--- src/rtl/uart_rx_pkg.sv ---
// Shared types and sizing helpers for the UART receive sequencer.
package uart_rx_pkg;

  typedef enum logic [2:0] {
    IDLE,
    START,
    DATA,
    PARITY,
    STOP,
    LOAD
  } rx_state_t;

  // Bit-period counter width: must be able to hold CLKS_PER_BIT itself.
  function automatic int cnt_width(input int clks_per_bit);
    return $clog2(clks_per_bit + 1);
  endfunction

endpackage

--- src/rtl/rx_bit_timer.sv ---
// Bit-period counter for the UART receiver. Counts while enabled and
// pulses sample_tick_o for one cycle when tc_i cycles have elapsed since
// the last clear or tick, then wraps to zero.
module rx_bit_timer
  import uart_rx_pkg::*;
#(
  parameter int CNT_W = 4
) (
  input  logic             clk,
  input  logic             rst,
  input  logic             clr_i,
  input  logic             en_i,
  input  logic [CNT_W-1:0] tc_i,
  output logic             sample_tick_o
);

  logic [CNT_W-1:0] cnt_q;
  logic [CNT_W-1:0] cnt_d;

  assign sample_tick_o = en_i && (cnt_q == (tc_i - CNT_W'(1)));

  // Next count: clear dominates, wrap to zero on the sample tick.
  always_comb begin
    cnt_d = cnt_q;
    if (clr_i) begin
      cnt_d = '0;
    end else if (en_i) begin
      if (sample_tick_o) cnt_d = '0;
      else               cnt_d = cnt_q + CNT_W'(1);
    end
  end

  // Counter register.
  always_ff @(posedge clk or posedge rst) begin
    if (rst) cnt_q <= '0;
    else     cnt_q <= cnt_d;
  end

endmodule

--- src/rtl/uart_rx_ctrl.sv ---
// UART receive sequencer: synchronises the line, finds the start bit,
// samples mid-bit, assembles an LSB-first frame, checks the stop bit and
// hands the byte to the host with a ready/read handshake.
// Optional even-parity checking is compiled in with PARITY_CHECK_EN.
module uart_rx_ctrl
  import uart_rx_pkg::*;
#(
  parameter int CLKS_PER_BIT = 10,
  parameter int DATA_BITS    = 8
) (
  input  logic                 clk,
  input  logic                 rst,
  input  logic                 serial_in,
  input  logic                 data_read,
  output logic [DATA_BITS-1:0] rx_data,
  output logic                 data_ready,
  output logic                 overrun_error,
  output logic                 framing_error,
  output logic                 parity_error,
  output logic                 busy
);

  localparam int CNT_W = cnt_width(CLKS_PER_BIT);
  localparam int HALF  = CLKS_PER_BIT / 2;
  localparam int BC_W  = $clog2(DATA_BITS + 1);

  rx_state_t            state_q, state_d;
  logic                 sync1_q, sync2_q, prev_q;
  logic [BC_W-1:0]      bitcnt_q;
  logic [DATA_BITS-1:0] shift_q;
  logic [DATA_BITS-1:0] rx_data_q;
  logic                 ready_q, overrun_q, framing_q;
  logic                 tick;
  logic [CNT_W-1:0]     tc;
  logic                 fall;
  logic                 last_bit;

  assign fall     = prev_q && !sync2_q;
  assign last_bit = (bitcnt_q == BC_W'(DATA_BITS - 1));
  assign tc       = (state_q == START) ? CNT_W'(HALF) : CNT_W'(CLKS_PER_BIT);

  rx_bit_timer #(
    .CNT_W(CNT_W)
  ) u_timer (
    .clk          (clk),
    .rst          (rst),
    .clr_i        (state_q == IDLE),
    .en_i         ((state_q != IDLE) && (state_q != LOAD)),
    .tc_i         (tc),
    .sample_tick_o(tick)
  );

  // Two-flop synchroniser plus the edge-detect flop; line idles high.
  always_ff @(posedge clk or posedge rst) begin
    if (rst) begin
      sync1_q <= 1'b1;
      sync2_q <= 1'b1;
      prev_q  <= 1'b1;
    end else begin
      sync1_q <= serial_in;
      sync2_q <= sync1_q;
      prev_q  <= sync2_q;
    end
  end

  // State register.
  always_ff @(posedge clk or posedge rst) begin
    if (rst) state_q <= IDLE;
    else     state_q <= state_d;
  end

  // Next-state logic; every decision beyond IDLE waits for a sample tick.
  always_comb begin
    state_d = state_q;
    unique case (state_q)
      IDLE:   if (fall) state_d = START;
      START:  if (tick) state_d = sync2_q ? IDLE : DATA;
`ifdef PARITY_CHECK_EN
      DATA:   if (tick && last_bit) state_d = PARITY;
`else
      DATA:   if (tick && last_bit) state_d = STOP;
`endif
      PARITY: if (tick) state_d = STOP;
      STOP:   if (tick) state_d = sync2_q ? LOAD : IDLE;
      LOAD:   state_d = IDLE;
      default: state_d = IDLE;
    endcase
  end

  // Bit counter: cleared in START, counts sampled data bits up to DATA_BITS.
  always_ff @(posedge clk or posedge rst) begin
    if (rst) begin
      bitcnt_q <= '0;
    end else if (state_q == START) begin
      bitcnt_q <= '0;
    end else if ((state_q == DATA) && tick) begin
      bitcnt_q <= bitcnt_q + BC_W'(1);
    end
  end

  // Shift register: new bit enters at the MSB so the first bit ends at the LSB.
  always_ff @(posedge clk) begin
    if ((state_q == DATA) && tick) shift_q <= {sync2_q, shift_q[DATA_BITS-1:1]};
  end

`ifdef PARITY_CHECK_EN
  logic par_bit_q;
  logic parity_q;

  // Capture the received parity bit.
  always_ff @(posedge clk) begin
    if ((state_q == PARITY) && tick) par_bit_q <= sync2_q;
  end

  // Parity flag, updated only when a frame is loaded.
  always_ff @(posedge clk or posedge rst) begin
    if (rst)                  parity_q <= 1'b0;
    else if (state_q == LOAD) parity_q <= (^shift_q) ^ par_bit_q;
  end

  assign parity_error = parity_q;
`else
  assign parity_error = 1'b0;
`endif

  // Host-facing data and flags; a load takes priority over a coincident read.
  always_ff @(posedge clk or posedge rst) begin
    if (rst) begin
      rx_data_q <= '0;
      ready_q   <= 1'b0;
      overrun_q <= 1'b0;
      framing_q <= 1'b0;
    end else if (state_q == LOAD) begin
      rx_data_q <= shift_q;
      ready_q   <= 1'b1;
      overrun_q <= ready_q && !data_read;
      framing_q <= 1'b0;
    end else begin
      if ((state_q == STOP) && tick && !sync2_q) framing_q <= 1'b1;
      if (data_read) begin
        ready_q   <= 1'b0;
        overrun_q <= 1'b0;
      end
    end
  end

  assign rx_data       = rx_data_q;
  assign data_ready    = ready_q;
  assign overrun_error = overrun_q;
  assign framing_error = framing_q;
  assign busy          = (state_q != IDLE);

endmodule
--- config.mk ---
export PLATFORM = asap7
export DESIGN_NAME = uart_rx_ctrl
export DESIGN_NICKNAME = d
export VERILOG_FILES = /design/src/rtl/uart_rx_pkg.sv /design/src/rtl/rx_bit_timer.sv /design/src/rtl/uart_rx_ctrl.sv
export SDC_FILE = /design/constraint.sdc
export NUM_CORES = 1
export LEC_CHECK = 0
export BUFFER_PORTS_ARGS = -buffer_cell BUFx2_ASAP7_75t_R
export CORE_MARGIN = 3
export CORE_UTILIZATION = 59
export CORNER = WC
export CTS_CLUSTER_DIAMETER = 15
export CTS_CLUSTER_SIZE = 12
export DETAILED_ROUTE_END_ITERATION = 10
export PLACE_DENSITY = 0.79
export SLEW_MARGIN = 20
export SYNTH_ARGS = -nofsm -noshare
export SYNTH_HDL_FRONTEND = slang
export SYNTH_SLANG_ARGS = --single-unit
--- constraint.sdc ---
# times in ps, capacitances in fF
create_clock -name clk -period 410 [get_ports clk]
set_input_delay 102.5 -clock clk [delete_from_list [all_inputs] [get_ports clk]]
set_output_delay 102.5 -clock clk [all_outputs]
set_load 2 [all_outputs]
--- asap7_excerpts/config.mk ---
# Some lines of asap7/config.mk
# The design's config.mk overrides what is set with ?=.
export DONT_USE_CELLS          = *x1p*_ASAP7* *xp*_ASAP7*
export DONT_USE_CELLS          += SDF* ICG*
export PLACE_DENSITY ?= 0.60
export MIN_ROUTING_LAYER       ?= M2
export MIN_CLK_ROUTING_LAYER   ?= M4
export MAX_ROUTING_LAYER       ?= M7
--- asap7_excerpts/tech.lef ---
# Some lines of asap7/lef/asap7_tech_1x_201209.lef
LAYER M1
  TYPE ROUTING ;
  DIRECTION VERTICAL ;
  PITCH 0.036 ;
  WIDTH 0.018 ;
END M1
LAYER M2
  TYPE ROUTING ;
  DIRECTION HORIZONTAL ;
  WIDTH 0.018 ;
  PITCH 0.045 0.036 ;
END M2
LAYER M3
  TYPE ROUTING ;
  DIRECTION VERTICAL ;
  PITCH 0.036 ;
  WIDTH 0.018 ;
END M3
LAYER M4
  TYPE ROUTING ;
  DIRECTION HORIZONTAL ;
  PITCH 0.048 ;
  WIDTH 0.024 ;
END M4
LAYER M5
  TYPE ROUTING ;
  DIRECTION VERTICAL ;
  PITCH 0.048 ;
  WIDTH 0.024 ;
END M5
LAYER M6
  TYPE ROUTING ;
  DIRECTION HORIZONTAL ;
  PITCH 0.064 ;
  WIDTH 0.032 ;
END M6
LAYER M7
  TYPE ROUTING ;
  DIRECTION VERTICAL ;
  PITCH 0.064 ;
  WIDTH 0.032 ;
  TYPE ROUTING ;
  DIRECTION VERTICAL ;
END M7
# Some lines of asap7/lef/asap7sc7p5t_28_R_1x_220121a.lef
SITE asap7sc7p5t
  CLASS CORE ;
  SIZE 0.054 BY 0.270 ;
END asap7sc7p5t
--- asap7_excerpts/setRC.tcl ---
# Some lines of asap7/setRC.tcl
# Resistance in kohm and capacitance in fF, per um of wire. Final timing uses extracted values instead.
set_layer_rc -layer M2 -resistance 4.62311E-02 -capacitance 1.84542E-01
set_layer_rc -layer M3 -resistance 3.63251E-02 -capacitance 1.53955E-01
set_layer_rc -layer M4 -resistance 2.03083E-02 -capacitance 1.89434E-01
set_layer_rc -layer M5 -resistance 1.93005E-02 -capacitance 1.71593E-01
set_layer_rc -layer M6 -resistance 1.18619E-02 -capacitance 1.76146E-01
set_layer_rc -layer M7 -resistance 1.25311E-02 -capacitance 1.47030E-01
set_wire_rc -signal -resistance 3.23151E-02 -capacitance 1.73323E-01
set_wire_rc -clock -resistance 5.13971E-02 -capacitance 1.44549E-01
--- asap7_excerpts/cells.lib ---
/* Excerpt of the cell library that the flow read, with its values unchanged. It holds, for a
   selection of cell families, the type with the most total area after synthesis of run 1. Some
   cells of the worst setup path after synthesis of run 1 are included. Delay tables are given for
   some arcs of that path. Units and nominal conditions, the same in each file, are given once.
   Everything else is left out. */
/* asap7/lib/NLDM/asap7sc7p5t_AO_RVT_SS_nldm_211120.lib.gz */
library (asap7sc7p5t_AO_RVT_SS_nldm_211120) {
  delay_model : table_lookup;
  capacitive_load_unit (1,ff);
  leakage_power_unit : "1pW";
  time_unit : "1ps";
  voltage_unit : "1V";
  input_threshold_pct_fall : 50;
  input_threshold_pct_rise : 50;
  nom_temperature : 100;
  nom_voltage : 0.63;
  output_threshold_pct_fall : 50;
  output_threshold_pct_rise : 50;
  slew_lower_threshold_pct_fall : 10;
  slew_lower_threshold_pct_rise : 10;
  slew_upper_threshold_pct_fall : 90;
  slew_upper_threshold_pct_rise : 90;
  operating_conditions (PVT_0P63V_100C) {
    process : 1;
    temperature : 100;
    voltage : 0.63;
  }
  cell (AOI21x1_ASAP7_75t_R) {
    area : 0.11664;
    leakage_power () {
      value : 1808.77;
    }
    pin (Y) {
      direction : output;
      function : "(!A1 * !B) + (!A2 * !B)";
    }
    pin (A1) {
      direction : input;
      capacitance : 1.02945;
    }
    pin (A2) {
      direction : input;
      capacitance : 0.885352;
    }
    pin (B) {
      direction : input;
      capacitance : 1.06635;
    }
  }
}
/* asap7/lib/NLDM/asap7sc7p5t_INVBUF_RVT_SS_nldm_220122.lib.gz */
library (asap7sc7p5t_INVBUF_RVT_SS_nldm_211120) {
  lu_table_template (delay_template_7x7_x1) {
    variable_1 : input_net_transition;
    variable_2 : total_output_net_capacitance;
  }
  cell (BUFx12f_ASAP7_75t_R) {
    area : 0.26244;
    pin (Y) {
      direction : output;
      function : "A";
      timing () {
        related_pin : "A";
        timing_sense : positive_unate;
        timing_type : combinational;
        cell_fall (delay_template_7x7_x1) {
          index_1 ("5, 10, 20, 40, 80, 160, 320");
          index_2 ("5.76, 11.52, 23.04, 46.08, 92.16, 184.32, 368.64");
          values ( \
            "23.6918, 27.183, 32.9669, 43.2012, 62.624, 100.929, 177.244", \
            "25.4986, 28.969, 34.8363, 45.0602, 64.4995, 102.77, 179.099", \
            "29.0593, 32.5401, 38.3437, 48.5893, 68.0338, 106.332, 182.655", \
            "35.9052, 39.4659, 45.3064, 55.5714, 74.96, 113.255, 189.539", \
            "45.8674, 49.6192, 55.7432, 66.1975, 85.6424, 123.823, 200.111", \
            "59.0847, 63.2252, 69.7302, 80.5908, 100.303, 138.447, 214.637", \
            "76.0352, 80.6907, 87.8992, 99.342, 119.361, 157.613, 233.772" \
          );
        }
      }
    }
    pin (A) {
      direction : input;
      capacitance : 2.17579;
    }
  }
}
/* asap7/lib/NLDM/asap7sc7p5t_OA_RVT_SS_nldm_211120.lib.gz */
library (asap7sc7p5t_OA_RVT_SS_nldm_211120) {
  cell (OA21x2_ASAP7_75t_R) {
    area : 0.10206;
    leakage_power () {
      value : 2495.68;
    }
    pin (Y) {
      direction : output;
      function : "(A1 * B) + (A2 * B)";
    }
    pin (A1) {
      direction : input;
      capacitance : 0.513005;
    }
    pin (A2) {
      direction : input;
      capacitance : 0.542924;
    }
    pin (B) {
      direction : input;
      capacitance : 0.531608;
    }
  }
}
/* asap7/lib/NLDM/asap7sc7p5t_SEQ_RVT_SS_nldm_220123.lib */
library (asap7sc7p5t_SEQ_RVT_SS_nldm_220123) {
  cell (DFFASRHQNx1_ASAP7_75t_R) {
    area : 0.37908;
    leakage_power () {
      value : 4004.39;
    }
    pin (QN) {
      direction : output;
      function : "IQN";
    }
    pin (CLK) {
      direction : input;
      capacitance : 0.433982;
    }
    pin (D) {
      direction : input;
      capacitance : 0.527811;
    }
    pin (RESETN) {
      direction : input;
      capacitance : 0.704025;
    }
    pin (SETN) {
      direction : input;
      capacitance : 1.02641;
    }
    ff (IQN,IQNN) {
      clear : "!SETN";
      clocked_on : "CLK";
      next_state : "!D";
      preset : "!RESETN";
    }
  }
}
/* asap7/lib/NLDM/asap7sc7p5t_SIMPLE_RVT_SS_nldm_211120.lib.gz */
library (asap7sc7p5t_SIMPLE_RVT_SS_nldm_211120) {
  lu_table_template (delay_template_7x7_x1) {
    variable_1 : input_net_transition;
    variable_2 : total_output_net_capacitance;
  }
  cell (AND2x2_ASAP7_75t_R) {
    area : 0.08748;
    leakage_power () {
      value : 2258.46;
    }
    pin (Y) {
      direction : output;
      function : "(A * B)";
    }
    pin (A) {
      direction : input;
      capacitance : 0.447496;
    }
    pin (B) {
      direction : input;
      capacitance : 0.490388;
    }
  }
  cell (NAND2x1_ASAP7_75t_R) {
    area : 0.08748;
    leakage_power () {
      value : 1019.9;
    }
    pin (Y) {
      direction : output;
      function : "(!A) + (!B)";
    }
    pin (A) {
      direction : input;
      capacitance : 0.924899;
    }
    pin (B) {
      direction : input;
      capacitance : 0.924444;
    }
  }
  cell (OR5x1_ASAP7_75t_R) {
    area : 0.11664;
    pin (Y) {
      direction : output;
      function : "(A) + (B) + (C) + (D) + (E)";
      timing () {
        related_pin : "D";
        timing_sense : positive_unate;
        timing_type : combinational;
        cell_fall (delay_template_7x7_x1) {
          index_1 ("5, 10, 20, 40, 80, 160, 320");
          index_2 ("0.72, 1.44, 2.88, 5.76, 11.52, 23.04, 46.08");
          values ( \
            "69.546, 76.6316, 87.8139, 105.88, 136.812, 193.92, 305.612", \
            "70.6704, 77.7571, 88.9359, 107.023, 137.926, 195.044, 306.767", \
            "72.6214, 79.7066, 90.896, 108.955, 139.894, 196.992, 308.696", \
            "75.9131, 82.9926, 94.1743, 112.245, 143.154, 200.287, 311.997", \
            "81.584, 88.6694, 99.8168, 117.873, 148.839, 205.947, 317.661", \
            "89.0666, 96.4455, 108.16, 126.682, 158.154, 215.469, 327.197", \
            "99.0578, 106.962, 119.133, 138.457, 170.528, 228.652, 341.015" \
          );
        }
      }
    }
    pin (A) {
      direction : input;
      capacitance : 0.483058;
    }
    pin (B) {
      direction : input;
      capacitance : 0.434739;
    }
    pin (C) {
      direction : input;
      capacitance : 0.433194;
    }
    pin (D) {
      direction : input;
      capacitance : 0.434474;
    }
    pin (E) {
      direction : input;
      capacitance : 0.47167;
    }
  }
}
Word level (Yosys, flattened, before mapping). Index checks and enable logic that the tools add are counted.

Register bits after elaboration: 33. Input port bits: 4. Output and inout bits: 13. Logic and storage cells: 63.

Add/sub/neg operators: 3. Eq/ne operators: 13. Mux-type cells: 19. Reductions and logical operators: 17.

Operators with widths (number): $mux W4 (6); $mux W3 (6); $pmux W3 S5 (1); $ne A2 B2 Y1 const B (5); $add A4 B1 Y4 const B (2); $logic_and A1 B1 Y1 (8); $reduce_bool A2 Y1 (4); $eq A3 B2 Y1 const B (2); $eq A3 B3 Y1 const B (2); $mux W1 (5); $reduce_and A5 Y1 (1); $eq A4 B3 Y1 const B (1); $eq A4 B4 Y1 (1); $sub A4 B1 Y4 const B (1); $eq A3 B1 Y1 const B (1); $logic_not A3 Y1 (1); $ne A3 B3 Y1 const B (1); $reduce_bool A3 Y1 (1); $logic_not A1 Y1 (2); $mux W2 (1).

Longest topological paths before layout. Gate-level depths: netlist of run 1.

Depth in word-level cells: 9. Depth in mapped cells: 7. Mapped depth without buffers: 4.

Modules after synthesis. Synthesis of run 1 repeated with hierarchy kept, for this count alone.

Cell total of the unflattened synthesis: 174. Area, all modules: 24.567 µm².

By module, submodules not included: uart_rx_ctrl (times used 1, cells an instance 131, area an instance 19.304 µm²); rx_bit_timer (times used 1, cells an instance 43, area an instance 5.263 µm²).

Worst setup path before layout of run 1. Ideal clock, no wire load.

Path type: register to register. Start: reg u_timer.cnt_q[0]. End: reg bitcnt_q[3]. Arrival: 349.6 ps. Required time: 374.9 ps. Path slack: 25.3 ps. Cell stages (with the launch flop): 7. Buffers on the path: 2. Path through: DFFASRHQNx1 OR2x2 OR5x1 BUFx6f BUFx12f OAI21x1 AND3x2.

Cells in the longest elaborated chain, start to end: 4.

Ends and longest elaborated chain: from (decl) (line rx_bit_timer.sv:17) `logic [CNT_W-1:0] cnt_q;`; from (signal assigned) (line rx_bit_timer.sv:36) `else cnt_q <= cnt_d;`; $eq A4 B4 Y1 (line rx_bit_timer.sv:20) `assign sample_tick_o = en_i && (cnt_q == (tc_i - CNT_W'(1)));`; $logic_and A1 B1 Y1 (line rx_bit_timer.sv:20); $logic_and A1 B1 Y1 (line uart_rx_ctrl.sv:96) `end else if ((state_q == DATA) && tick) begin`; $reduce_bool A2 Y1 (no source line); to (signal assigned) (line uart_rx_ctrl.sv:97) `bitcnt_q <= bitcnt_q + BC_W'(1);`; to (decl) (line uart_rx_ctrl.sv:29) `logic [BC_W-1:0] bitcnt_q;`.

Every way passes these cells. A chain may end at the register's enable or synchronous reset.

Final worst setup path of run 1.
Start: reg state_q[1]. End: reg shift_q[5].

Cells in the longest elaborated chain, start to end: 6. Elaborated cells between the ends (all ways): 10. Those cells by class: add/sub: 1; eq/ne: 4; mux: 1; reduce/logical: 4.

Ends and longest elaborated chain: from (decl) (line uart_rx_ctrl.sv:27) `rx_state_t state_q, state_d;`; from (signal assigned) (line uart_rx_ctrl.sv:69) `else state_q <= state_d;`; $eq A3 B1 Y1 (line uart_rx_ctrl.sv:40) `assign tc = (state_q == START) ? CNT_W'(HALF) : CNT_W'(CLKS_PER_BIT);`; $mux W4 (line uart_rx_ctrl.sv:40); $sub A4 B1 Y4 (line rx_bit_timer.sv:20); $eq A4 B4 Y1 (line rx_bit_timer.sv:20); $logic_and A1 B1 Y1 (line rx_bit_timer.sv:20); $logic_and A1 B1 Y1 * (line uart_rx_ctrl.sv:103) `if ((state_q == DATA) && tick) shift_q <= {sync2_q, shift_q[DATA_BITS-1:1]};`; to (signal assigned) (line uart_rx_ctrl.sv:103); to (decl) (line uart_rx_ctrl.sv:30) `logic [DATA_BITS-1:0] shift_q;`.

Every way passes the cells marked *; elsewhere a longest branch is shown, timed or not.

Use of the excerpt's cells after synthesis of run 1.
Instances and area: DFFASRHQNx1 (number 25, total area 9.477 µm²); NAND2x1 (number 14, total area 1.225 µm²); AND2x2 (number 11, total area 0.962 µm²); AOI21x1 (number 8, total area 0.933 µm²); OA21x2 (number 9, total area 0.919 µm²); BUFx12f (number 1, total area 0.262 µm²); OR5x1 (number 1, total area 0.117 µm²); other types (31) (number 87, total area 10.148 µm²); all cells (number 156, total area 24.042 µm²).

Cell delays on the worst setup path before layout of run 1. Ideal clock, no wire load.

Path type: register to register. Launch clock arrival: 0.0 ps.

Arc by arc: DFFASRHQNx1 (arc CLK->QN, edges rise->fall, input slew 0.0 ps, output load 2.65 fF, arc delay 99.8 ps); OR2x2 (arc B->Y, edges fall->fall, input slew 57.7 ps, output load 1.85 fF, arc delay 50.9 ps); OR5x1 (arc D->Y, edges fall->fall, input slew 20.8 ps, output load 1.12 fF, arc delay 76.7 ps); BUFx6f (arc A->Y, edges fall->fall, input slew 30.7 ps, output load 6.49 fF, arc delay 36.6 ps); BUFx12f (arc A->Y, edges fall->fall, input slew 18.5 ps, output load 5.92 fF, arc delay 28.6 ps); OAI21x1 (arc A1->Y, edges fall->rise, input slew 12.9 ps, output load 0.51 fF, arc delay 16.0 ps); AND3x2 (arc B->Y, edges rise->rise, input slew 23.6 ps, output load 0.53 fF, arc delay 41.0 ps).

Arrival: 349.6 ps. Required time: 374.9 ps. Path slack: 25.3 ps.

==> impl.org, run 1 <==
** Outcome
- The run finished with clean final reports.

** Cells and area
- Of the cells placed in the final design, the portion with a size suffix greater than 1 is 0.368.
- Diodes inserted :: 0
- The filler cells instantiated in the layout total 198.
- Layout Area Growth over Synthesis :: 19.0%
- The finished layout holds 253 standard cells, fillers aside.
- Fin area :: 28.6 sq um
- Once layout is complete, the utilization of the core stands at 0.762.
- Post-layout net count :: 212

** Routing
- Detailed routing inserted a total of 1541 vias.
- In the routed layout, each cell is associated on average with a via count of 6.09.
- Dividing the detail-routed wire length by the instance count gives 1.63 um.
- The routed design has 413 um of wire.
- For this run, design rule violations remaining after detail routing come to 0.
- TritonRoute pass-1 iters :: 2
- Wire segments on M4 add up to 40 um in the final route.
- After the first detailed-routing iteration, the DRC count stood at 39.
- Wire length on M2 :: 153 um
- Summed over all nets, wire length on M3 after detailed routing comes to 211 um.
- After detailed routing, no signal wire sits above M5.
- Once detail routing completed, the nets flagged for antenna violations numbered 0.

** Clock network
- In this run the deepest clock path goes through 2 buffers.
- CTS saw 33 sinks.
- The number of clock buffers added by TritonCTS is 5.
- Worst-skew pair later-pin latency :: 76 ps
- In this run, post-CTS hold repair placed 0 buffers.
- Number of H-tree branching levels :: 2
- TritonCTS built the clock tree.
- Clock-pin slew was measured on the worst setup and hold paths at 47 ps.
- The root buffer cell chosen for the clock tree is BUFx2.

** Run
- Max-cap violations in this run came to 0.

** Yosys
- For this run, the number of Yosys warnings is 1.
- Part of the Yosys area used for sequential elements :: 0.491
- The cell count after synthesis came out at 156.
- For this run, asynchronously set or reset flops after synthesis account for 0.758.
- Commonest cells post-synth :: DFFASRHQNx1 (25), INVx1 (19), NAND2x1 (14)
- DFFASRHQNx1 takes more of the synthesized area than any other cell.
- The most common cell in the synthesized netlist is DFFASRHQNx1.
- The synthesized netlist occupies a cell area of 24.0 sq um.
- Primary flip-flop cell chosen by synthesis mapping :: DFFASRHQNx1
- The synthesized design contains 33 register bits.
- Unique cell type count in the Yosys netlist :: 38
- Largest cells by area after synthesis :: DFFASRHQNx1 (39%), DFFHQNx1 (9.7%), NAND2x1 (5.1%)
- Mean area per synthesized cell :: 0.154 sq um
- Of the post-synthesis cell area, the dominant cell type holds 0.394.

** Worst setup path
- Along the worst path, the maximum fanout reaches 7.
- Data on the critical path is required at its endpoint by 480 ps.
- STA classifies the critical path startpoint as a flip-flop.
- Data arrival, critical path :: 467 ps
- Type of the setup path with the least slack :: reg2reg
- STA classifies the critical path endpoint as a flip-flop.

** Power
- IR analysis of the VDD net gives a maximum drop of 3370 uV.
- In this run the static leakage power is 282 nW.
- NetSw :: 97.2 uW
- Of the total power, the clock network draws 0.197.
- Net switching share of the total power :: 0.340
- The share of total power dissipated in combinational logic is 0.449.
- Power spread over the standard cell area amounts to 9990 nW/um^2.
- Sequential fraction of design power :: 0.353
- Internal power contribution :: 188 uW

** STA
- Headroom to the max-slew limit came out at 0.625.
- The worst path meets setup with 13.1 ps of slack.
- Setup-failing EPs final :: 0
- Number of hold-slack violations in the final timing report :: 0
- Slew Limit Fails :: 0
- At the pin with the least slew margin, the transition time is 120 ps.
- Max Clock Freq :: 2.52 GHz
- Clock Skews :: 6.94 ps
- Portion of the clock cycle consumed by the worst path in the final layout :: 0.968
- Final critical path time including I/O delays and setup :: 397 ps
- Summed over all failing endpoints, the final setup total negative slack is 0 ps.
- Setup repair after global routing left no endpoint under its margin.

** Worst hold path
- Path class of the lowest-slack min-delay path :: in2reg

** Floorplanning
- Die area :: 153 sq um
- Number of rows created at floorplan :: 22
- The die is 12.4 um tall.
- During I/O placement, the number of pins put on the boundary was 17.
- Area of the core region :: 37.5 sq um
- The initial utilization of the core area, before any placement, comes to 0.641.
- In this run the horizontal extent of the chip is 12.4 um.

** Placement
- OpenSTA, run right after detailed placement, puts the worst setup slack at 23.1 ps.
- Counting tap cells, the placed design contains a total of 239 instances.
- Summing all placed instances gives a cell area of 27.0 sq um.
- Final weighted congestion of routability-driven global placement :: 0.504
- DP HPWL :: 318 um
- Port Buffers :: 15

** Global route
- Aggregate global routing overflow :: 0
- The first global-routing pass estimated 687 um of wire.
- Total global routing track utilization :: 0.0350
- The number of global-route vias before repair is 1455.
- Entering global routing, the biggest net connects 19 pins.
## cell type report
cell class                      instances  area [sq um]  share of cell area
Tap cell                               44          1.28              0.0449
Timing Repair Buffer                   32          2.43              0.0851
Sequential cell                        33          11.8               0.413
Clock buffer                            8         0.948              0.0331
Inverter                               21          1.01              0.0352
Tie cell                               26          1.14              0.0398
Multi-Input combinational cell         89          9.99               0.349
## path summary, 6_finish.rpt
path | startpoint | end | slack (ps) | cells after the start
setup / recovery | state_q[1] | shift_q[5] | 13 | 5
hold reg to reg | sync1_q | sync2_q | 69 | 1
setup reg to reg | state_q[1] | shift_q[5] | 13 | 5
max in group asynchronous | rst | state_q[2] | 247 | 3
hold / removal | serial_in | sync1_q | 20 | 1
min in group asynchronous | rst | data_ready | 42 | 2
## metrics by stage
step | total power, mW | hold WS, ps
2_1_floorplan | 0.198 | 67.2
5_1_grt | 0.297 | 12.9
4_1_cts | 0.283 | 17.9
3_5_place_dp | 0.219 | 71.1
6_report | 0.286 | 20.4
3_3_place_gp | 0.217 | 67.7
## repair_timing
| action | in CTS | in global routing |
|---|---|---|
| pin swaps | 1 | 1 |
| endpoints found under the hold margin | 0 | 0 |
| setup buffers | 5 | 1 |
| gates resized for setup | 3 | 2 |
| setup endpoints to repair | 1 | 1 |
## cell families after synthesis
family                 synth area share
AO/OA/AOI/OAI                     0.177
XOR/XNOR                         0.0200
buffers and inverters            0.0946
flip-flops                        0.491
other                           0.00364
AND/OR/NAND/NOR                   0.213
## placed cells by master, fill, tap and decap left out, types with 2 or more instances in the layout
cell          n
AO31x2        2
DFFASRHQNx1  25
AND4x1        3
OR3x1        10
BUFx3         2
XOR2x2        2
TIEHIx1      25
BUFx2        36
AOI21x1       8
OAI21x1       4
AO21x1        2
AND3x1        6
OA21x2        9
DFFHQNx1      8
NAND2x1      13
INVx1        19
OR2x2         2
NOR3x1        2
AND2x2       10
AND2x4        2
## registers in the layout, summed over array words and instances (netlist names), 3 cells and up
name,cells
rx_data,8
shift_q,8
bitcnt_q,4
u_timer.cnt_q,4
state_q,3
## critical path, stage by stage, from the launching register on
cell and delay [ps]:
DFFASRHQNx1 108, BUFx2 50, AND2x4 37, AOI211x1 60, AND4x1 104, AOI21x1 28
## power by group through the flow
stage | Combinational (mW) | Sequential, mW | Clock, mW
floorplan | 0.0946 | 0.104 | 0
global placement | 0.112 | 0.106 | 0
detailed placement | 0.113 | 0.106 | 0
CTS | 0.125 | 0.101 | 0.0571
global route | 0.136 | 0.102 | 0.0589
finish | 0.128 | 0.101 | 0.0564
## per-layer routing
metal | up-vias | track usage
M1 | 589 | -
M2 | 872 | 0.0705
M3 | 69 | 0.0716
M4 | 11 | 0.0183
M5 | 0 | 0.00957
M6 | 0 | 0
M7 | - | 0
No activity file was read; power rests on OpenSTA's default activity.
==> run 2: changes to the inputs <==
--- a/config.mk
+++ b/config.mk
@@ -13,5 +13,5 @@
 export CTS_CLUSTER_SIZE = 12
 export DETAILED_ROUTE_END_ITERATION = 10
-export PLACE_DENSITY = 0.79
+export PLACE_DENSITY = 0.81
 export SLEW_MARGIN = 20
 export SYNTH_ARGS = -nofsm -noshare
==> constraint.sdc (replaced) <==
# times in ps, capacitances in fF
create_clock -name clk -period 410 [get_ports clk]
set_input_delay 102.5 -clock clk [delete_from_list [all_inputs] [get_ports clk]]
set_output_delay 102.5 -clock clk [all_outputs]
set_load 1 [all_outputs]
==> run 2 against run 1 <==
Combinational power is 5% lower. Clock power is 28% lower. Critical path depth is 1 higher. Largest cell class unchanged. Worst setup slack better by 0.14 ps. Count of clock-buffer cells in the layout is 1 lower. Total power is 8.2% lower. Worst hold slack worse by 0.96 ps. Sequential share of layout area is 0.64 points higher. Die area stayed put. Maximum frequency hardly changed. Sequential power hardly changed. Flip-flop and latch count stayed put.
==> impl.org, run 2 (synthesis results as in run 1) <==
** Worst setup path
- The endpoint arrival time on the critical path came to 446 ps (-21 ps).
- STA classifies the critical path startpoint as a flip-flop.
- Cells along the critical path :: BUFx2, INVx2, BUFx2, AND3x1, BUFx4f, OA21x2
- The required time at the worst-slack endpoint was 459 ps (-21 ps).
- The largest fanout of any net on the critical path came to 18 (+11).
- By instance count, the cell type seen most on the critical path is BUFx2.
- Cell with the largest stage delay on the worst path :: DFFASRHQNx1
- STA classifies the critical path endpoint as a flip-flop.
- Type of the setup path with the least slack :: reg2reg
- Cell family contributing the most delay on the critical path :: buffers and inverters
- The setup slack of the worst register-to-register path came to 13 ps (about the same).
- The count of buffer and inverter cells on the critical path is 4 (+3).
- Max incr delay on CP :: 102 ps (-6 ps)

** Global route
- GRT busiest layer :: M2
- First-pass GRT wire length :: 665 um (-3.2%)
- M2 GRT Util :: 0.0712 (+0.000717)
- The number of global-route vias before repair is 1422 (-2.3%).
- The M4 track utilization from global routing is 0.0175 (-0.000785).
- Fraction of M3 tracks used by global routing :: 0.0636 (-0.00796)
- The overflow left after global routing came to 0 (unchanged).
- The maximum number of pins on one net before global-route repair came to 19 (unchanged).
- The global-route total usage across every layer is 0.0334 (-0.00167).

** STA
- Slew at the pin with the worst max-slew slack :: 184 ps (+64.4 ps)
- Max_slew headroom :: 0.424 (-0.201)
- The total negative slack was 0 ps (unchanged).
- The final worst clock skew is 7.09 ps (+0.143 ps).
- The count of final max-slew check failures came to 0 (unchanged).
- Number of hold-slack violations in the final timing report :: 0 (unchanged)
- The post-route clock period utilization is 0.968 (about the same).
- The maximum operating frequency is 2.52 GHz (about the same).
- Final critical path time including I/O delays and setup :: 397 ps (-0.139 ps)
- Setup-failing EPs final :: 0 (unchanged)

** Clock network
- TritonCTS built the clock tree.
- The number of buffers added by the clock tree synthesis step was 5 (unchanged).
- The deepest clock path buffer count was 2 (unchanged).
- Num Clock Sinks :: 33 (unchanged)
- The number of buffers inserted for hold repair after clock tree synthesis came to 0 (unchanged).
- The cell sitting at the root of the clock tree is a BUFx2.
- Clock slew at the register clock pins of the worst setup and hold paths :: 47 ps (about the same)
- The insertion delay of the later-clocked pin in the worst-skew pair is 77 ps (about the same).
- The maximum level of the CTS H-tree is 2 (unchanged).

** Routing
- Vias after detailed routing :: 1502 (-2.5%)
- Detailed-route DRC error count :: 0 (unchanged)
- The remaining antenna violation count after routing came to 0 (unchanged).
- TritonRoute pass-1 iters :: 2 (unchanged)
- Final wirelength :: 401 um (-2.9%)
- DR vias/cell :: 5.98 (-1.8%)
- The M3 wire length was 195 um (-7.6%).
- Routed wirelength normalized by instance count :: 1.60 um (-2.1%)
- Wire length on M2 :: 155 um (+1.3%)
- The M4 wire length was 40 um (unchanged).
- The number of DRC violations after detailed-routing iteration 0 was 20 (-49%).

** Floorplanning
- The starting density of the core was 0.641 (unchanged).
- The width of the die is 12.4 um (unchanged).
- The placeable core region is 37.5 sq um (unchanged).
- The floorplan die height is 12.4 um (unchanged).
- Number of rows created at floorplan :: 22 (unchanged)
- The overall die area is 153 sq um (unchanged).
- Number of ports placed on the die boundary :: 17 (unchanged)

** Power
- Net switching share of the total power :: 0.354 (+0.0141)
- The peak ir drop on the vdd network came to 3330 uV (-0.94%).
- The share of power burned in registers was 0.383 (+0.030).
- The share of total power in combinational logic is 0.462 (+0.013).
- The ratio of total power to cell area was 9310 nW/um^2 (-6.8%).
- Internal power contribution :: 169 uW (-10%)
- NetSw :: 93.0 uW (-4.4%)
- Clock share of power :: 0.154 (-0.043)
- The standby leakage power came to 273 nW (-2.8%).

** Cells and area
- Share of layout cells above drive strength 1 :: 0.367 (-0.00127)
- Post-layout net count :: 210 (-0.94%)
- The count of placed standard cells in the final layout, fillers left out is 251 (-0.79%).
- The library cell used most frequently in the layout, excluding fill and tap cells, is BUFx2.
- The area growth from synthesis to layout is 17.2%.
- The antenna diode instance count is 0 (unchanged).
- In the layout the commonest cells are BUFx2 (32), DFFASRHQNx1 (25), TIEHIx1 (25), INVx1 (19), NAND2x1 (13).

** Placement
- The number of buffers inserted by port buffering came to 15 (unchanged).
- DP HPWL :: 306 um (-3.6%)
- DP Cell Count :: 238 (-0.42%)
- The weighted congestion at the end of routability-driven global placement came to 0.509 (+0.93%).

** Run
- The reported max-cap violation count came to 0 (unchanged).

** Worst hold path
- The min-delay analysis places its worst path in the category in2reg.

** Outcome
- The run finished with clean final reports.
-- run 2: changes by cell type in the layout (fill, tap and decap cells not counted), sizes merged --
| cell | delta |
|---|---|
| BUF | -3 |
| INV | +1 |
-- run 2: metrics by stage --
step           utilization  area [sq um]  setup WS (ps)  hold WS (ps)  power [mW]
4_1_cts              0.747          28.1           1.12          16.5       0.261
2_1_floorplan            -          25.1           25.3          67.2       0.194
3_5_place_dp         0.719          27.0           25.1          68.8       0.215
5_1_grt              0.751          28.2         -0.941          12.6       0.273
6_report             0.751          28.2           13.3          19.4       0.262
3_3_place_gp         0.719          27.0           27.5          67.9       0.213
-- run 2: what timing repair did --
action                     CTS  global route
pin swaps                    1             1
setup endpoints to repair    1             6
resized for setup            2             4
setup buffers                5             0
-- run 2: power groups by stage --
| stage | sequential, mW | combinational (mW) | clock (mW) |
|---|---|---|---|
| CTS | 0.100 | 0.120 | 0.0410 |
| floorplan | 0.104 | 0.0903 | 0 |
| detailed placement | 0.106 | 0.109 | 0 |
| finish | 0.101 | 0.121 | 0.0405 |
| global route | 0.102 | 0.128 | 0.0435 |
| global placement | 0.105 | 0.108 | 0 |
-- run 2: final timing paths --
check | startpoint | end | cells past startpoint
max | state_q[0] | rx_data[5] | 6
min | serial_in | sync1_q | 1
max in group asynchronous | rst | rx_data[3] | 3
max reg2reg | state_q[0] | rx_data[5] | 6
min in group asynchronous | rst | state_q[1] | 2
min reg2reg | sync1_q | sync2_q | 1
-- run 2: worst reg2reg max path, delay by kind of cell (launching register included) --
kind	cells	stage delay, ps
buffers and inverters	4	161
AOI/OAI and AO/OA	1	50
DFF	1	102
and+or+nand+nor	1	55
-- run 2: cell type report --
cell class                 instances  area [sq um]
sequential                        33          11.8
multi-input combinational         89          10.0
tap                               44          1.28
clock buffer                       7         0.554
clock inverter                     1        0.0729
fill                             184          9.36
timing repair buffer              30          2.30
tie                               26          1.14
inverter                          21          1.01
-- run 2: per-layer routing --
layer  part of all wire  vias up
M3                 0.49       80
M2                 0.39      825
M6                    0        0
M4                 0.10       12
M7                    0        -
M1                    -      585
M5                0.025        0
==> run 3: changes to the inputs <==
CELL_PAD_IN_SITES_DETAIL_PLACEMENT = 1   (was not set)
CELL_PAD_IN_SITES_GLOBAL_PLACEMENT = 1   (was not set)
CORE_UTILIZATION = 48   (was 59)
PLACE_DENSITY = not set   (was 0.81)
PLACE_DENSITY_LB_ADDON = 0.1   (was not set)
==> run 3 against run 2 <==
Critical path depth shrank 2. Clock power grew 76%. Cell count grew 3.6%.
==> impl.org, run 3 (synthesis results as in run 1) <==
** Routing
- The average via count per standard cell came to 5.78 (-3.4%).
- The total via count after detailed routing came to 1503 (+0.067%).
- Detailed-route DRC error count :: 0 (unchanged)
- The remaining antenna violation count after routing came to 0 (unchanged).
- The first-pass iteration count of the detailed router came to 2 (unchanged).
- The post-detailed-route wirelength per cell came to 1.77 um (+11%).
- Final wirelength :: 461 um (+15%)
- Detailed router's first-iteration violation count :: 39 (+95%)

** Clock network
- The insertion delay of the later-clocked pin in the worst-skew pair came to 78 ps (+2 ps).
- The number of clock sinks was 33 (unchanged).
- The number of buffers added by the clock tree synthesis step was 5 (unchanged).
- The clock-pin slew reported for the worst setup and hold paths after clock tree synthesis was 49 ps (+2 ps).
- The maximum level of the CTS H-tree is 2 (unchanged).
- The tree is rooted in a BUFx2.
- Count of hold-fix buffers inserted at cts :: 0 (unchanged)
- The deepest clock path buffer count is 2 (unchanged).
- TritonCTS built the clock tree.

** Worst setup path
- In this design, the critical path's most frequently occurring cell is BUFx3.
- Data arrival, critical path :: 295 ps (-150 ps)
- STA classifies the critical path endpoint as an output pin.
- Max incr delay on CP :: 105 ps (+3 ps)
- On the critical path, the stage with the largest delay is an instance of DFFASRHQNx1.
- The largest fanout of any net on the critical path is 2 (-16).
- The critical path goes through BUFx3, AND2x4, NAND2x2, BUFx3.
- Type of the setup path with the least slack :: reg2out
- Required time of the worst setup path :: 308 ps (-151 ps)
- CP Launch Type :: flip-flop

** Power
- Power density cells :: 10100 nW/um^2 (+9.0%)
- Leakage :: 291 nW (+6.4%)
- Total power of the final layout :: 295 uW (+13%)
- Worst vdd ir :: 2650 uV (-20%)

** Global route
- Fraction of M4 tracks used by global routing :: 0.0166 (-0.000945)
- The layer flagged by global routing as most heavily used is M3.
- Fraction of M3 tracks used by global routing :: 0.0739 (+0.0102)
- The M2 track utilization from global routing came to 0.0697 (-0.00152).
- The global-route total usage across every layer is 0.0353 (+0.00189).
- First-pass GRT wire length :: 760 um (+14%)
- The overflow left after global routing is 0 (unchanged).
- Pin count of the biggest net entering global routing :: 19 (unchanged)
- Vias in the first global route :: 1546 (+8.7%)

** STA
- The maximum operating frequency is 2.51 GHz (-0.32%).
- Clock Skews :: 8.52 ps (+1.44 ps)
- The count of final max-slew check failures was 0 (unchanged).
- The count of final hold-check violations was 0 (unchanged).
- Slew at the pin with the worst max-slew slack :: 151 ps (-33.6 ps)
- Setup_tns :: 0 ps (unchanged)
- Portion of the clock cycle consumed by the worst path in the final layout :: 0.971 (+0.00310)
- The worst-case setup margin in the final layout was 12.0 ps (-1.27 ps).
- Setup-failing EPs final :: 0 (unchanged)
- Final critical path time including I/O delays and setup :: 398 ps (+1.27 ps)
- Setup repair after global routing missed its margin :: yes
- Max_slew headroom :: 0.529 (+0.105)

** Floorplanning
- Number of ports placed on the die boundary :: 17 (unchanged)
- Area of the core region :: 47.4 sq um (+26%)
- Die area :: 171 sq um (+12%)
- Die Y :: 13.1 um (+5.6%)
- The starting density of the core was 0.507 (-0.133).
- Overall die width :: 13.1 um (+5.6%)
- The number of placement rows is 25 (+14%).

** Run
- Max-cap check violation count :: 0 (unchanged)

** Placement
- Port Buffers :: 15 (unchanged)
- DP HPWL :: 354 um (+16%)
- The cell area after placement is 27.3 sq um (+1.0%).
- The post-placement setup slack is 23.8 ps (-1.31 ps).
- The weighted congestion at the end of routability-driven global placement was 0.538 (+5.6%).

** Cells and area
- The final cell area excluding filler cells was 29.1 sq um (+3.4%).
- Share of layout cells above drive strength 1 :: 0.376 (+0.00904)
- The net count reported at finish came to 213 (+1.4%).
- The antenna diode instance count was 0 (unchanged).
- Relative to the synthesized area, the layout overhead comes to 21.1%.
- The library cell used most frequently in the layout, excluding fill and tap cells, is BUFx2.
- The final design utilization is 0.614 (-0.136).
- Most frequent cells in the layout :: BUFx2 (34), DFFASRHQNx1 (25), TIEHIx1 (25), INVx1 (19), NAND2x1 (13)
- The number of inserted filler cells in the final layout came to 359 (+95%).

** Worst hold path
- Path class of the lowest-slack min-delay path :: in2reg

** Outcome
- The flow ran to the end, and the final reports show no timing, DRC or antenna violations.
-- run 3: stage by stage --
step	std cells	hold slack, ps
2_1_floorplan	180	67.2
3_3_place_gp	246	67.5
3_5_place_dp	246	68.7
4_1_cts	259	14.9
5_1_grt	260	9.67
6_report	260	17.3
-- run 3: per-layer routing --
layer,part of all wire,wire length [um],vias up
M3,0.51,236,54
M6,0,0,0
M4,0.074,34,16
M7,0,0,-
M5,0.033,15,0
M2,0.38,175,842
M1,-,-,591
-- run 3: final timing paths --
kind / from / to / slack (ps) / depth (start not counted)
max reg2reg: state_q[1] / bitcnt_q[1] / 16 / 5
min reg2reg: sync1_q / sync2_q / 67 / 1
min in group asynchronous: rst / bitcnt_q[2] / 51 / 2
max: state_q[0] / busy / 12 / 4
max in group asynchronous: rst / u_timer.cnt_q[0] / 232 / 3
min: serial_in / sync1_q / 17 / 1
-- run 3: where the power goes --
group,switching (mW),total [mW],internal [mW]
sequential,0.00853,0.0992,0.0906
combinational,0.0618,0.125,0.0628
clock,0.0266,0.0714,0.0448
total,0.0969,0.295,0.198
-- run 3: repair_timing --
item / CTS / global route
pin swaps: 1 / 1
endpoints found under the setup margin: 1 / 10
gates resized for setup: 3 / 4
gates cloned: 0 / 0
setup buffers: 5 / 1
-- run 3: area by class of cell --
cell class	instances	area, sq um	share of cell area
Inverter	21	1.01	0.0346
Sequential cell	33	11.8	0.406
Tie cell	26	1.14	0.0391
Clock buffer	8	1.21	0.0416
Timing Repair Buffer	33	2.49	0.0856
Tap cell	50	1.46	0.0501
Multi-Input combinational cell	89	10.0	0.344
-- run 3: worst max-delay path, delay by kind of cell (launching register included) --
kind,cells,cell delay (ps)
flops,1,105
buf+inv,2,67
simple gates,2,45
